`config.mk`:
```
export PLATFORM = asap7
export DESIGN_NAME = switch_allocator_rr
export DESIGN_NICKNAME = d
export VERILOG_FILES = /design/src/rtl/sa_pkg.sv /design/src/rtl/rr_arbiter.sv /design/src/rtl/switch_allocator_rr.sv
export SDC_FILE = /design/constraint.sdc
export NUM_CORES = 1
export LEC_CHECK = 0
export BUFFER_PORTS_ARGS = -buffer_cell BUFx4_ASAP7_75t_R
export CORE_MARGIN = 2
export CORE_UTILIZATION = 30
export CORNER = TC
export DETAILED_ROUTE_END_ITERATION = 10
export GPL_ROUTABILITY_DRIVEN = 0
export PLACE_DENSITY = 0.59
export SYNTH_ARGS = -nofsm -noshare
export SYNTH_HDL_FRONTEND = slang
export SYNTH_SLANG_ARGS = --single-unit
```
`constraint.sdc`:
```
# times in ps, capacitances in fF
create_clock -name clk -period 940 [get_ports clk]
set_input_delay 94 -clock clk [delete_from_list [all_inputs] [get_ports clk]]
set_output_delay 94 -clock clk [all_outputs]
set_load 0.5 [all_outputs]
```
`src/rtl/sa_pkg.sv`:
```
// ----------------------------------------------------------------------------
// sa_pkg
// Shared constants and types for the mesh-router switch allocator.
//   - Port-index constants for a 2D mesh router (LOCAL, X+, X-, Y+, Y-).
//   - lock_t: per-output wormhole lock record (valid + owning input index).
//   - sel_stop(): crossbar select encoding that means "no source".
// ----------------------------------------------------------------------------
package sa_pkg;

    localparam int PORT_LOCAL = 0;
    localparam int PORT_XP    = 1;
    localparam int PORT_XM    = 2;
    localparam int PORT_YP    = 3;
    localparam int PORT_YM    = 4;

    // Wide enough for any practical router radix; the allocator only
    // ever stores indices below NUM_PORTS here.
    localparam int LOCK_IDX_W = 8;

    typedef struct packed {
        logic                  valid;
        logic [LOCK_IDX_W-1:0] idx;
    } lock_t;

    // The select value one past the last input index means "idle":
    // the crossbar drives nothing onto that output.
    function automatic int sel_stop(input int num_ports);
        return num_ports;
    endfunction

endpackage

```
`src/rtl/rr_arbiter.sv`:
```
// ----------------------------------------------------------------------------
// rr_arbiter
// Combinational N-way round-robin pick: returns the first requester found
// searching circularly upward from ptr. The pointer itself lives in the
// parent so that lock and pointer updates stay together there.
// Ports:
//   req   in  N   request vector, one bit per input
//   ptr   in  PW  highest-priority index this cycle (must be < N)
//   found out 1   at least one request present
//   idx   out PW  index of the winning request (0 when found=0)
// ----------------------------------------------------------------------------
module rr_arbiter #(
    parameter int N  = 5,
    parameter int PW = $clog2(N)
) (
    input  logic [N-1:0]  req,
    input  logic [PW-1:0] ptr,
    output logic          found,
    output logic [PW-1:0] idx
);

    int cand;

    // Circular first-one search starting at ptr.
    always_comb begin
        found = 1'b0;
        idx   = '0;
        cand  = 0;
        for (int k = 0; k < N; k++) begin
            cand = int'(ptr) + k;
            if (cand >= N) begin
                cand = cand - N;
            end else begin
                cand = cand;
            end
            if (!found && req[cand]) begin
                found = 1'b1;
                idx   = PW'(cand);
            end else begin
                found = found;
            end
        end
    end

endmodule

```
`src/rtl/switch_allocator_rr.sv`:
```
// ----------------------------------------------------------------------------
// switch_allocator_rr
// Wormhole switch allocator for one mesh router. Each output port runs an
// independent round-robin arbiter over the inputs whose head flit targets it.
// Once an output carries a non-tail flit it stays locked to that input until
// the tail crosses. Grants are combinational: a flit granted in a cycle is
// popped from its input buffer in that same cycle.
//
// Optional feature (macro SA_STARVE_GUARD_EN): per-input saturating wait
// counters; an input that has waited MAX_WAIT cycles wins the next unlocked
// arbitration on its output ahead of round-robin (lowest index among several).
//
// Ports:
//   clk        in   1                clock
//   rst        in   1                synchronous reset, active-high
//   in_valid   in   NUM_PORTS        input i has a flit at its buffer head
//   in_dst     in   NUM_PORTS*DST_W  destination output of input i (slice i)
//   in_tail    in   NUM_PORTS        head flit of input i is a tail
//   out_ready  in   NUM_PORTS        downstream of output o accepts a flit
//   in_grant   out  NUM_PORTS        pop input i this cycle
//   out_sel    out  NUM_PORTS*SEL_W  crossbar source for output o, or SEL_STOP
//   out_valid  out  NUM_PORTS        output o carries a flit this cycle
// ----------------------------------------------------------------------------
module switch_allocator_rr #(
    parameter int NUM_PORTS = 5,
    parameter int DST_W     = $clog2(NUM_PORTS),
    parameter int SEL_W     = $clog2(NUM_PORTS + 1),
    parameter int MAX_WAIT  = 15
) (
    input  logic                       clk,
    input  logic                       rst,
    input  logic [NUM_PORTS-1:0]       in_valid,
    input  logic [NUM_PORTS*DST_W-1:0] in_dst,
    input  logic [NUM_PORTS-1:0]       in_tail,
    input  logic [NUM_PORTS-1:0]       out_ready,
    output logic [NUM_PORTS-1:0]       in_grant,
    output logic [NUM_PORTS*SEL_W-1:0] out_sel,
    output logic [NUM_PORTS-1:0]       out_valid
);

    import sa_pkg::*;

    localparam logic [SEL_W-1:0] SEL_STOP_C = SEL_W'(sel_stop(NUM_PORTS));
    localparam logic [DST_W-1:0] LAST_IDX_C = DST_W'(NUM_PORTS - 1);

    logic [NUM_PORTS-1:0] req_s [NUM_PORTS];
    logic [NUM_PORTS-1:0] arb_found_s;
    logic [DST_W-1:0]     arb_idx_s [NUM_PORTS];
    logic [NUM_PORTS-1:0] xfer_s;
    logic [DST_W-1:0]     win_s [NUM_PORTS];
    logic [NUM_PORTS-1:0] starved_s;

    logic [DST_W-1:0]     ptr_r  [NUM_PORTS];
    lock_t                lock_r [NUM_PORTS];

    // Request matrix: an out-of-range destination matches no output.
    always_comb begin
        for (int o = 0; o < NUM_PORTS; o++) begin
            for (int i = 0; i < NUM_PORTS; i++) begin
                req_s[o][i] = in_valid[i] && (in_dst[i*DST_W +: DST_W] == DST_W'(o));
            end
        end
    end

    genvar g;
    generate
        for (g = 0; g < NUM_PORTS; g++) begin : g_arb
            rr_arbiter #(
                .N  (NUM_PORTS),
                .PW (DST_W)
            ) u_rr_arbiter (
                .req   (req_s[g]),
                .ptr   (ptr_r[g]),
                .found (arb_found_s[g]),
                .idx   (arb_idx_s[g])
            );
        end
    endgenerate

`ifdef SA_STARVE_GUARD_EN
    localparam int               WAIT_W     = $clog2(MAX_WAIT + 1);
    localparam logic [WAIT_W-1:0] WAIT_MAX_C = WAIT_W'(MAX_WAIT);

    logic [WAIT_W-1:0] wait_r [NUM_PORTS];

    // An input is starved once its wait counter has saturated.
    always_comb begin
        for (int i = 0; i < NUM_PORTS; i++) begin
            starved_s[i] = (wait_r[i] == WAIT_MAX_C);
        end
    end

    // Saturating wait counters: count while waiting, clear on grant.
    always_ff @(posedge clk) begin
        if (rst) begin
            for (int i = 0; i < NUM_PORTS; i++) begin
                wait_r[i] <= '0;
            end
        end else begin
            for (int i = 0; i < NUM_PORTS; i++) begin
                if (in_grant[i]) begin
                    wait_r[i] <= '0;
                end else if (in_valid[i] && (wait_r[i] != WAIT_MAX_C)) begin
                    wait_r[i] <= wait_r[i] + WAIT_W'(1);
                end else begin
                    wait_r[i] <= wait_r[i];
                end
            end
        end
    end
`else
    // Pure round-robin build: nobody is ever starved.
    assign starved_s = '0;
`endif

    logic             starve_hit_s;
    logic [DST_W-1:0] starve_idx_s;
    logic [DST_W-1:0] lock_idx_s;

    // Per-output winner selection: lock owner, then starved input, then RR.
    always_comb begin
        starve_hit_s = 1'b0;
        starve_idx_s = '0;
        lock_idx_s   = '0;
        for (int o = 0; o < NUM_PORTS; o++) begin
            xfer_s[o]    = 1'b0;
            win_s[o]     = '0;
            starve_hit_s = 1'b0;
            starve_idx_s = '0;
            // Descending scan so the lowest starved index is left standing.
            for (int i = NUM_PORTS - 1; i >= 0; i--) begin
                if (req_s[o][i] && starved_s[i]) begin
                    starve_hit_s = 1'b1;
                    starve_idx_s = DST_W'(i);
                end else begin
                    starve_hit_s = starve_hit_s;
                end
            end
            lock_idx_s = DST_W'(lock_r[o].idx);
            if (lock_r[o].valid) begin
                // Locked: only the owner may move, otherwise the output idles.
                win_s[o]  = lock_idx_s;
                xfer_s[o] = req_s[o][lock_idx_s] && out_ready[o];
            end else if (starve_hit_s) begin
                win_s[o]  = starve_idx_s;
                xfer_s[o] = out_ready[o];
            end else begin
                win_s[o]  = arb_idx_s[o];
                xfer_s[o] = arb_found_s[o] && out_ready[o];
            end
        end
    end

    // Drive grants and crossbar selects; reset forces the idle pattern.
    always_comb begin
        in_grant  = '0;
        out_valid = '0;
        out_sel   = {NUM_PORTS{SEL_STOP_C}};
        if (rst) begin
            in_grant = '0;
        end else begin
            for (int o = 0; o < NUM_PORTS; o++) begin
                if (xfer_s[o]) begin
                    in_grant[win_s[o]]           = 1'b1;
                    out_valid[o]                 = 1'b1;
                    out_sel[o*SEL_W +: SEL_W]    = SEL_W'(win_s[o]);
                end else begin
                    out_valid[o] = 1'b0;
                end
            end
        end
    end

    // Lock and pointer update: non-tail takes the lock, tail releases it
    // and moves priority past the winner. A stalled winner keeps priority.
    always_ff @(posedge clk) begin
        if (rst) begin
            for (int o = 0; o < NUM_PORTS; o++) begin
                ptr_r[o]  <= '0;
                lock_r[o] <= '0;
            end
        end else begin
            for (int o = 0; o < NUM_PORTS; o++) begin
                if (xfer_s[o]) begin
                    if (in_tail[win_s[o]]) begin
                        lock_r[o] <= '0;
                        ptr_r[o]  <= (win_s[o] == LAST_IDX_C) ? '0 : (win_s[o] + DST_W'(1));
                    end else begin
                        lock_r[o].valid <= 1'b1;
                        lock_r[o].idx   <= LOCK_IDX_W'(win_s[o]);
                    end
                end else begin
                    lock_r[o] <= lock_r[o];
                    ptr_r[o]  <= ptr_r[o];
                end
            end
        end
    end

endmodule

```
==> metrics, run 1 <==
outcome finished, final reports clean; Leakage 0.107 µW; cell total after placement ~1100; final instance area 116 µm²; synth unique cells 52; Syn Inst Count 996; crit start category flop; count leader, synth NAND2x1; worst-case reg-to-reg path depth 12; setup slack, reg-to-reg 290 ps; placed inst area 115 µm²; fmax 1290 MHz; Buf/Inv on CP 2; critical path endpoint category primary output; Die W 23.2 µm; Clock Skew 3.63 ps; worst vdd ir ~1.7 mV; synth top area cells DFFHQNx1 (9.2%), NAND2x1 (7.9%), AND2x2 (6.1%), OA211x2 (5.1%), OR3x1 (4.3%); CTS clk-pin slew, worst paths roughly 27 ps; Hold Fails Final Rpt 0; crit path cell chain INVx1 -> OA211x2 -> OR3x1 -> OR4x1 -> OA221x2 -> AND2x2 -> AO32x1 -> OAI22x1 -> NAND2x1 -> OR3x1 -> AND4x1 -> AOI21x1 -> BUFx4; nets roughly 1000; Vias/cell 8.89; first-pass GRT wire length 4790 µm; TritonCTS clock tree built; hold endpoint lock_r[3][0]; 1st-iter DRT viols 256; internal power approximately 430 µW; final core utilization 0.322; Post-CTS Setup Repair Bufs 0; total CTS buffers 5; pwr dens 7640 nW/µm²; Largest stage delay, worst path 125 ps; Skew-Pair Late Insertion Delay 59 ps; switching share of power 0.521; fin crit period ~800 ps; fill cell count 1737; Overflow after GRT 0; total chip power 888 µW; worst r2r src ptr_r[3][2]; worst-margin pin slew ~180 ps; drt total wl 3220 µm; setup_tns 0 ps; CP Class flop to primary output; combinational power share 0.823; # clock sinks 35; hold_sp lock_r[3][0]; RSZ-0062 raised after global routing false; layout cell share with drive strength beyond 1 0.354; gr usage total 0.0688; post-synthesis cell area 110 µm²; R2R Path End ptr_r[3][2]; CTS Root Cell BUFx4; Synth Flop Type DFFHQNx1; Slew Limit Fails 0; Yosys reg bits 35; Clk pwr share 0.044; Hold Path Class flop to flop; syn nets 1028; biggest area consumer among synthesized cells DFFHQNx1; fin cells 1141; CP Data Arrival Time around 680 ps; Avg WL per Cell 2.82 µm; Die Ht between 20 and 25 µm; maxcap violations 0; most used cell along the critical path OR3x1; CTS H-tree depth 2; register share of total power 0.134; CTS max path bufs 2; Net Switching approximately 460 µW; sequential share of the synthesized area 0.0924; DRC 0; die area 538 µm²; n_diodes 0; drt pass-1 iters 6; hold path depth 1; delay-heaviest family, CP simple AND/OR/NAND/NOR gates; Final Cycle Share 0.827; core area 361 µm²; port bufs 56; Post-synth top cells NAND2x1 (100), AND2x2 (77), INVx1 (71); Worst Path Required approximately 850 ps; DR vias 10100; P&R area growth vs syn 5.28%; Synth top area share 0.0924; Post-Syn Area per Cell 0.111 µm²; Worst slew margin 0.440; initial core utilization 0.306; Max FO, Critical Path 19; Post-CTS Hold Buffers 0; Antenna Nets Post-Route 0; largest net degree at the start of global routing 30; # IOs 57; post-cts sizing count 0; Syn. warnings 1; Post-synth ARST share 0; vias in the first global route between 8000 and 9000; final setup vio count 0; post-DP HPWL 2590 µm; site row count 70; Worst path slowest cell DFFHQNx1
## worst max-delay path by stage
stage	startpoint	end	slack, ps	cells after the start
after floorplan	in_dst[8]	in_grant[0]	344	14
after global placement	ptr_r[1][0]	in_grant[0]	243	13
after detailed placement	ptr_r[4][0]	in_grant[1]	239	13
after CTS	ptr_r[4][0]	in_grant[1]	169	13
after global routing	ptr_r[4][0]	in_grant[1]	146	13
final	ptr_r[4][0]	in_grant[1]	163	13
## stage by stage
stage          hold WS [ps]  setup slack (ps)
6_report               56.8               163
2_1_floorplan          53.7               344
5_1_grt                58.7               146
4_1_cts                56.3               169
3_3_place_gp           56.6               243
3_5_place_dp           56.3               239
## worst register-to-register path, stage delays in order, from the launching register on
cell	delay [ps]
DFFHQNx1	117
INVx1	92
AND2x2	61
OR4x1	44
OA21x2	30
OR3x1	41
OR4x1	40
AO32x1	50
AO21x1	41
AO21x1	33
AO21x1	42
NAND2x1	19
OA211x2	32
## cell families after synthesis
| logic type | after synthesis | synth area share |
|---|---|---|
| AND/OR/NAND/NOR | 484 | 0.413 |
| flip-flops | 35 | 0.0924 |
| XOR/XNOR | 18 | 0.0261 |
| AO/OA/AOI/OAI | 320 | 0.389 |
| buffers and inverters | 138 | 0.0784 |
| adder cells (fa/ha/maj) | 1 | 0.00119 |
## power groups by stage
stage          registers, µW  logic (µW)  clock network [µW]
2_1_floorplan           83.4         682                   0
3_3_place_gp             121         723                   0
3_5_place_dp             120         722                   0
4_1_cts                  118         724                39.4
5_1_grt                  121         759                41.0
6_report                 119         730                38.9
## flip-flops by register name, indices dropped and copies added, names as in the netlist
register  flops
lock_r       20
ptr_r        15
## layout make-up
cell class / instances / area [µm²] / area share
multi-input cells: 823 / 91.6 / 0.788
inverters: 78 / 3.51 / 0.0302
clock buffers: 6 / 0.948 / 0.00815
flip-flops and latches: 35 / 10.2 / 0.0878
clock inverters: 2 / 0.146 / 0.00125
repair buffers: 57 / 5.80 / 0.0499
well taps: 140 / 4.08 / 0.0351
## layer usage
layer,vias up,GRT usage,routed length (µm)
M6,0,0,0
M2,5539,0.167,1230
M7,-,0,0
M3,752,0.137,1570
M1,3779,-,-
M5,0,0.0137,96
M4,71,0.0139,325
## layout by cell type, fill, tap and decap left out, drive strengths merged, types with 9 or more instances in the layout
master and n:
AND2 77, AND3 43, AND4 31, AND5 22, AO21 51, AO211 11, AO221 11, AO31 13
AO32 28, AOI21 18, AOI211 12, AOI22 9, AOI221 13, BUF 63, DFFHQN 35, INV 80
NAND2 101, NOR2 54, OA21 38, OA211 48, OA31 12, OAI21 24, OAI22 12, OR2 40
OR3 55, OR4 39, XNOR2 15
(Power assumes the default switching activity.)
==> inputs of run 2 (changes only) <==
--- a/config.mk
+++ b/config.mk
@@ -11,7 +11,7 @@
 export CORNER = TC
 export DETAILED_ROUTE_END_ITERATION = 10
 export GPL_ROUTABILITY_DRIVEN = 0
-export PLACE_DENSITY = 0.59
+export PLACE_DENSITY = 0.6
 export SYNTH_ARGS = -nofsm -noshare
 export SYNTH_HDL_FRONTEND = slang
 export SYNTH_SLANG_ARGS = --single-unit
==> constraint.sdc (replaced) <==
# times in ps, capacitances in fF
create_clock -name clk -period 626 [get_ports clk]
set_input_delay 62.6 -clock clk [delete_from_list [all_inputs] [get_ports clk]]
set_output_delay 62.6 -clock clk [all_outputs]
set_load 0.5 [all_outputs]
==> run 2 against run 1 <==
  * Sequential cell count unchanged
  * Clock skew decreased by 0.61 ps
  * Combinational power increased by 68%
  * Non-clock buffer count increased by 57
  * Clock-buffer cell count unchanged
  * Clock power increased by 11%
  * Critical path type unchanged
==> metrics, run 2 (synthesized netlist as in run 1, its figures left out) <==
outcome finished, final reports clean; P&R area growth vs syn 10.5%; Worst slew margin 0.464 (+0.0242); vias in the first global route 8925 (+4.8%); pwr dens 11600 nW/µm² (+52%); Worst Path Required 563 ps (-283 ps); worst r2r src ptr_r[0][2]; final setup vio count 0 (unchanged); CTS max path bufs 2 (unchanged); Hold Fails Final Rpt 0 (unchanged); DRC 0 (unchanged); register name with the most flops lock_r; Hold Path Class input pin to flop; Die Ht 23.2 µm (unchanged); # clock sinks 35 (unchanged); total chip power 1420 µW (+60%); Overflow after GRT 0 (unchanged); hold path depth 3 (+2); total CTS buffers 5 (unchanged); worst-case reg-to-reg path depth 12 (unchanged); Slew Limit Fails 0 (unchanged); M2 wire length 1180 µm (-4.1%); # IOs 57 (unchanged); first-pass GRT wire length 4950 µm (+3.2%); Die W 23.2 µm (unchanged); setup slack, reg-to-reg 79 ps (-212 ps); 1st-iter DRT viols 263 (+2.7%); core area 361 µm² (unchanged); Avg WL per Cell 2.78 µm (-1.6%); fmax about 1600 MHz; Leakage 0.119 µW (+11%); R2R Path End ptr_r[0][0]; worst-margin pin slew 172 ps (-7.74 ps); post-DP HPWL 2700 µm (+4.2%); critical path endpoint category primary output; fin crit period 613 ps; routed wl M3 1670 µm (+6.8%); DR vias 10400 (+2.3%); most frequent cells in the layout NAND2x1 (97), AND2x2 (76), INVx1 (65); drt total wl 3330 µm (+3.4%); Antenna Nets Post-Route 0 (unchanged); site row count 70 (unchanged); initial core utilization 0.306 (unchanged); Vias/cell 8.66 (-2.6%); fill cell count 1745 (+0.46%); Critical Path Source ptr_r[0][2]; CP Class flop to primary output; port bufs 56 (unchanged); drt pass-1 iters 4 (-2); die area 538 µm² (unchanged); final core utilization 0.338 (+0.0161); Final WS setup 12.5 ps (-150 ps); maxcap violations 0 (unchanged); layout cell share with drive strength beyond 1 0.412 (+0.0585); M4 Routed Length 344 µm (+5.8%); nets 1089 (+5.5%); worst vdd ir 2.71 mV (+56%); crit start category flop; TritonCTS clock tree built; Clock Skew 3.02 ps (-0.611 ps); CTS clk-pin slew, worst paths 22 ps (-5 ps); Setup WS pre-CTS 40.9 ps (-198 ps); biggest regs lock_r (20), ptr_r (15); CTS H-tree depth 2 (unchanged); max reg flops 20 (unchanged); n_diodes 0 (unchanged); gr usage total 0.0714 (+0.00260); Max FO, Critical Path 11 (-8); Skew-Pair Late Insertion Delay 58 ps (about the same); Critical Path Sink in_grant[0]; largest net degree at the start of global routing 24 (-20%); Final Cycle Share 0.980; CTS Root Cell BUFx4; setup_tns 0 ps (unchanged); CP Data Arrival Time 551 ps (-133 ps); commonest non-fill, non-tap cell in the layout NAND2x1
==> run 2: changes by cell type in the layout (fill, tap and decap cells not counted), moves of 2 or more <==
cell / change
BUFx4f: +2
INVx2: +6
INVx1: -6
NAND2x1: -3
NAND2x2: +3
BUFx3: +47
AO32x1: -2
DFFHQNx2: +10
BUFx2: +3
DFFHQNx1: -10
BUFx6f: +6
AO32x2: +2
==> run 2: report_power, final <==
part	internal [µW]	leakage [µW]	switching, µW
registers	109	0.00827	38.8
logic	570	0.110	656
clock network	17.3	0.000819	25.6
==> run 2: metrics by stage <==
| stage | instances | hold slack, ps | cell area (µm²) |
|---|---|---|---|
| 2_1_floorplan | 996 | 53.7 | 110 |
| 4_1_cts | 1174 | 43.7 | 119 |
| 5_1_grt | 1198 | 42.6 | 122 |
| 6_report | 1198 | 45.1 | 122 |
| 3_3_place_gp | 1158 | 56.3 | 117 |
| 3_5_place_dp | 1158 | 56.1 | 117 |
==> run 2: critical path, cell delays in order, from the launching register on <==
cell and delay [ps]:
DFFHQNx2 83, INVx2 33, OR5x1 51, AO31x2 27, AO32x2 43, OA211x2 42
OA211x2 34, AO221x1 57, NOR2x2 24, AOI22x1 14, OA211x2 39, AOI21x1 12
BUFx4 27
==> run 2: metal layers <==
metal	GRT usage	share of wire	up-vias
M7	0	0	-
M6	0	0	0
M5	0.0200	0.038	0
M4	0.0161	0.10	84
M3	0.151	0.50	745
M2	0.157	0.36	5651
M1	-	-	3892
==> run 2: area by class of cell <==
class / instances / area [µm²] / share of cell area
Timing Repair Buffer: 114 / 11.2 / 0.0915
Clock inverter: 2 / 0.146 / 0.00119
Multi-Input combinational cell: 823 / 92.1 / 0.755
Tap cell: 140 / 4.08 / 0.0334
Sequential cell: 35 / 10.4 / 0.0848
Inverter: 78 / 3.60 / 0.0295
Clock buffer: 6 / 0.583 / 0.00478
==> run 2: worst min path at each step <==
stage	from	to
global placement	lock_r[3][0]	lock_r[3][0]
detailed placement	lock_r[3][0]	lock_r[3][0]
global route	out_ready[0]	lock_r[0][8]
finish	out_ready[0]	lock_r[0][8]
CTS	out_ready[0]	lock_r[0][8]
floorplan	lock_r[3][0]	lock_r[3][0]
==> run 2: what timing repair did <==
item / in CTS / in global routing
pin swaps: 0 / 15
endpoints found under the setup margin: 5 / 5
gates resized for setup: 8 / 22
hold buffers: 0 / 0
setup buffers: 8 / 24
==> inputs of run 3 (changes only) <==
--- a/config.mk
+++ b/config.mk
@@ -9,9 +9,13 @@
 export CORE_MARGIN = 2
 export CORE_UTILIZATION = 30
 export CORNER = TC
+export CTS_CLUSTER_SIZE = 10
 export DETAILED_ROUTE_END_ITERATION = 10
 export GPL_ROUTABILITY_DRIVEN = 0
+export MAX_ROUTING_LAYER = M5
 export PLACE_DENSITY = 0.6
 export SYNTH_ARGS = -nofsm -noshare
 export SYNTH_HDL_FRONTEND = slang
+export SYNTH_HIERARCHICAL = 1
+export SYNTH_MINIMUM_KEEP_SIZE = 0
 export SYNTH_SLANG_ARGS = --single-unit
==> run 3 against run 2 <==
  * The flow now finishes with violations (setup timing)
  * Register-to-register slack lost 20 ps
  * Sequential power shrank 7%
  * Sequential share of layout area shrank 0.26 points
  * Setup slack lost 24 ps
  * Final area grew 1.8%
  * Clock skew shrank 0.056 ps
==> metrics, run 3 <==
DR vias 10100 (-2.6%); Synth Flop Type DFFHQNx1; Yosys reg bits 35 (unchanged); CTS max path bufs 2 (unchanged); CP Class flop to primary output; Worst slew margin 0.364 (-0.0999); largest net degree at the start of global routing 27 (+13%); # clock sinks 35 (unchanged); sequential share of the synthesized area 0.0998 (+0.00739); post-DP HPWL 2350 µm (-13%); layout cell share with drive strength beyond 1 0.484 (+0.0718); Hold Path Class input pin to flop; Die W 22.5 µm (-3.1%); critical path endpoint category primary output; Die Ht 22.5 µm (-3.1%); Post-synth ARST share 0 (unchanged); failing checks setup timing; Antenna Nets Post-Route 0 (unchanged); Max FO, Critical Path 5 (-6); Final Cycle Share 1.02 (+0.0376); RSZ-0062 raised after global routing true; most frequent cells in the layout BUFx3 (151), AO21x1 (105), AND3x1 (93); initial core utilization 0.308 (+0.00221); final setup vio count 3 (+3); hold endpoint lock_r[3][8]; synth top area cells DFFHQNx1 (10%), AO21x1 (9.0%), AND3x1 (8.6%), AND2x2 (7.5%), OA21x2 (6.1%); Worst path slowest cell DFFHQNx1; count leader, synth AO21x1; n_diodes 0 (unchanged); setup slack, reg-to-reg 59 ps (-20 ps); outcome finished with violations; CTS Root Cell BUFx4; Synth top area share 0.0998 (+0.00739); pwr dens 12700 nW/µm² (+9.2%); R2R Path End ptr_r[0][2]; worst vdd ir 3.21 mV (+18%); Syn Inst Count 975 (-2.1%); crit path cell chain INVx2 -> BUFx6f -> XNOR2x2 -> AND3x4 -> OR3x1 -> OA211x2 -> OA211x2 -> AO21x1 -> OR4x1 -> AND2x2 -> OR2x6 -> BUFx6f -> OR3x1 -> OR2x2 -> AND4x1 -> NOR2x1 -> BUFx4f; worst r2r src ptr_r[0][0]; Vias/cell 7.87 (-9.1%); core area 332 µm² (-8.1%); vias in the first global route 8792 (-1.5%); Worst Path Required 563 ps (about the same); Leakage 0.132 µW (+12%); hold_sp out_ready[3]; DRC 0 (unchanged); site row count 67 (-4.3%); biggest regs lock_r (20), ptr_r (15); biggest area consumer among synthesized cells DFFHQNx1; Final WS setup -11.0 ps (-23.5 ps); syn nets 1007 (-2.0%); total CTS buffers 5 (unchanged); Avg WL per Cell 2.31 µm (-17%); fin cells 1283 (+7.1%); first-pass GRT wire length 4530 µm (-8.4%); 1st-iter DRT viols 336 (+28%); synth unique cells 43 (-17%); TritonCTS clock tree built; setup_tns -26.5 ps (-26.5 ps); # IOs 57 (unchanged); Post-synth top cells AO21x1 (105), AND3x1 (100), AND2x2 (88), INVx1 (88), OA21x2 (61); drt total wl 2970 µm (-11%); Largest stage delay, worst path 55 ps (-28 ps); Post-CTS Hold Buffers 0 (unchanged); Min Hold Slack 50.0 ps (+4.95 ps); Overflow after GRT 0 (unchanged); Skew-Pair Late Insertion Delay 58 ps (about the same); post-synthesis cell area 102 µm² (-7.4%); die area 504 µm² (-6.1%); port bufs 56 (unchanged); nets 1181 (+8.4%); maxcap violations 0 (unchanged); commonest non-fill, non-tap cell in the layout BUFx3; worst-case reg-to-reg path depth 19 (+7); drt pass-1 iters 4 (unchanged); CP Data Arrival Time 574 ps (+24 ps); worst-margin pin slew 204 ps (+32.0 ps); CTS clk-pin slew, worst paths 22 ps (about the same); Clock Skew 2.96 ps (-0.0565 ps); CTS H-tree depth 2 (unchanged); Hold Fails Final Rpt 0 (unchanged); max reg flops 20 (unchanged); fmax 1570 MHz (-3.7%); P&R area growth vs syn 21.5%; Slew Limit Fails 0 (unchanged); crit start category flop; register name with the most flops lock_r; cell total after placement 1245 (+7.5%); hold path depth 3 (unchanged); fin crit period 637 ps (+23.5 ps); Syn. warnings 37 (+36); gr usage total 0.0880 (+0.0166); Post-Syn Area per Cell 0.105 µm² (-5.4%)
==> run 3: cell count changes after synthesis, moves of 11 or more <==
cell / before / now
AND2x2: 77 / 88
AND3x1: 42 / 100
AND4x1: 30 / 18
AO21x1: 51 / 105
AO21x2: 0 / 15
AO221x1: 11 / 24
INVx1: 71 / 88
NAND2x1: 100 / 45
OA21x2: 38 / 61
OA31x2: 12 / 1
OAI21x1: 24 / 12
OR3x1: 54 / 30
OR4x1: 38 / 18
==> run 3: how the worst max path moves through the flow <==
stage | start | endpoint | depth (start not counted)
after floorplan | in_dst[11] | ptr_r[1][0] | 18
after global placement | in_dst[9] | in_grant[2] | 18
after detailed placement | in_dst[9] | in_grant[2] | 18
after CTS | ptr_r[0][0] | in_grant[4] | 17
after global routing | ptr_r[0][0] | in_grant[4] | 18
final | ptr_r[0][0] | in_grant[4] | 17
==> run 3: cell type report <==
cell class / instances / area [µm²]
Inverter: 93 / 4.55
Multi-Input combinational cell: 785 / 82.8
Sequential cell: 35 / 10.2
Clock buffer: 7 / 0.831
Timing Repair Buffer: 229 / 21.9
Tap cell: 134 / 3.91
Fill cell: 1668 / 208
==> run 3: worst max-delay path: cells and delay by family, from the launching register on <==
kind	cells	cell delay, ps
flip-flops	1	55
AO/OA/AOI/OAI	3	105
buffers and inverters	4	80
XOR/XNOR	1	38
AND/OR/NAND/NOR	9	236
==> run 3: kinds of logic (layout without fill, tap and decap cells) <==
kind of cell,count (synthesis),count (layout),share of synthesized area
buf+inv,155,329,0.0951
simple gates,415,415,0.380
flops,35,35,0.0998
xor+xnor,14,14,0.0220
compound gates,356,356,0.404
==> run 3: stage by stage <==
step	total power (µW)	setup WS (ps)	util	area, µm²
6_report	1570	-11.0	0.374	124
5_1_grt	1630	-23.1	0.374	124
4_1_cts	1530	-9.12	0.367	122
3_5_place_dp	1440	-25.0	0.358	119
3_3_place_gp	1440	-24.4	0.358	119
2_1_floorplan	1150	26.5	-	102
==> run 3: what timing repair did <==
action / in CTS / in global routing
endpoints found under the setup margin: 10 / 6
resized for setup: 39 / 25
gates cloned: 1 / 1
setup buffers: 11 / 18
pin swaps: 13 / 17
==> run 3: routing by layer <==
metal	track usage	vias up	routed length, µm	share of wire
M6	-	0	0	0
M3	0.135	613	1440	0.48
M4	0.0192	56	287	0.097
M5	0.0155	0	90	0.030
M7	-	-	0	0
M1	-	3965	-	-
M2	0.157	5466	1150	0.39
==> run 3: where the power goes <==
group	internal (µW)	switching [µW]	leakage (µW)
clock network	24.0	23.9	0.00104
logic	731	658	0.124
registers	107	29.9	0.00780
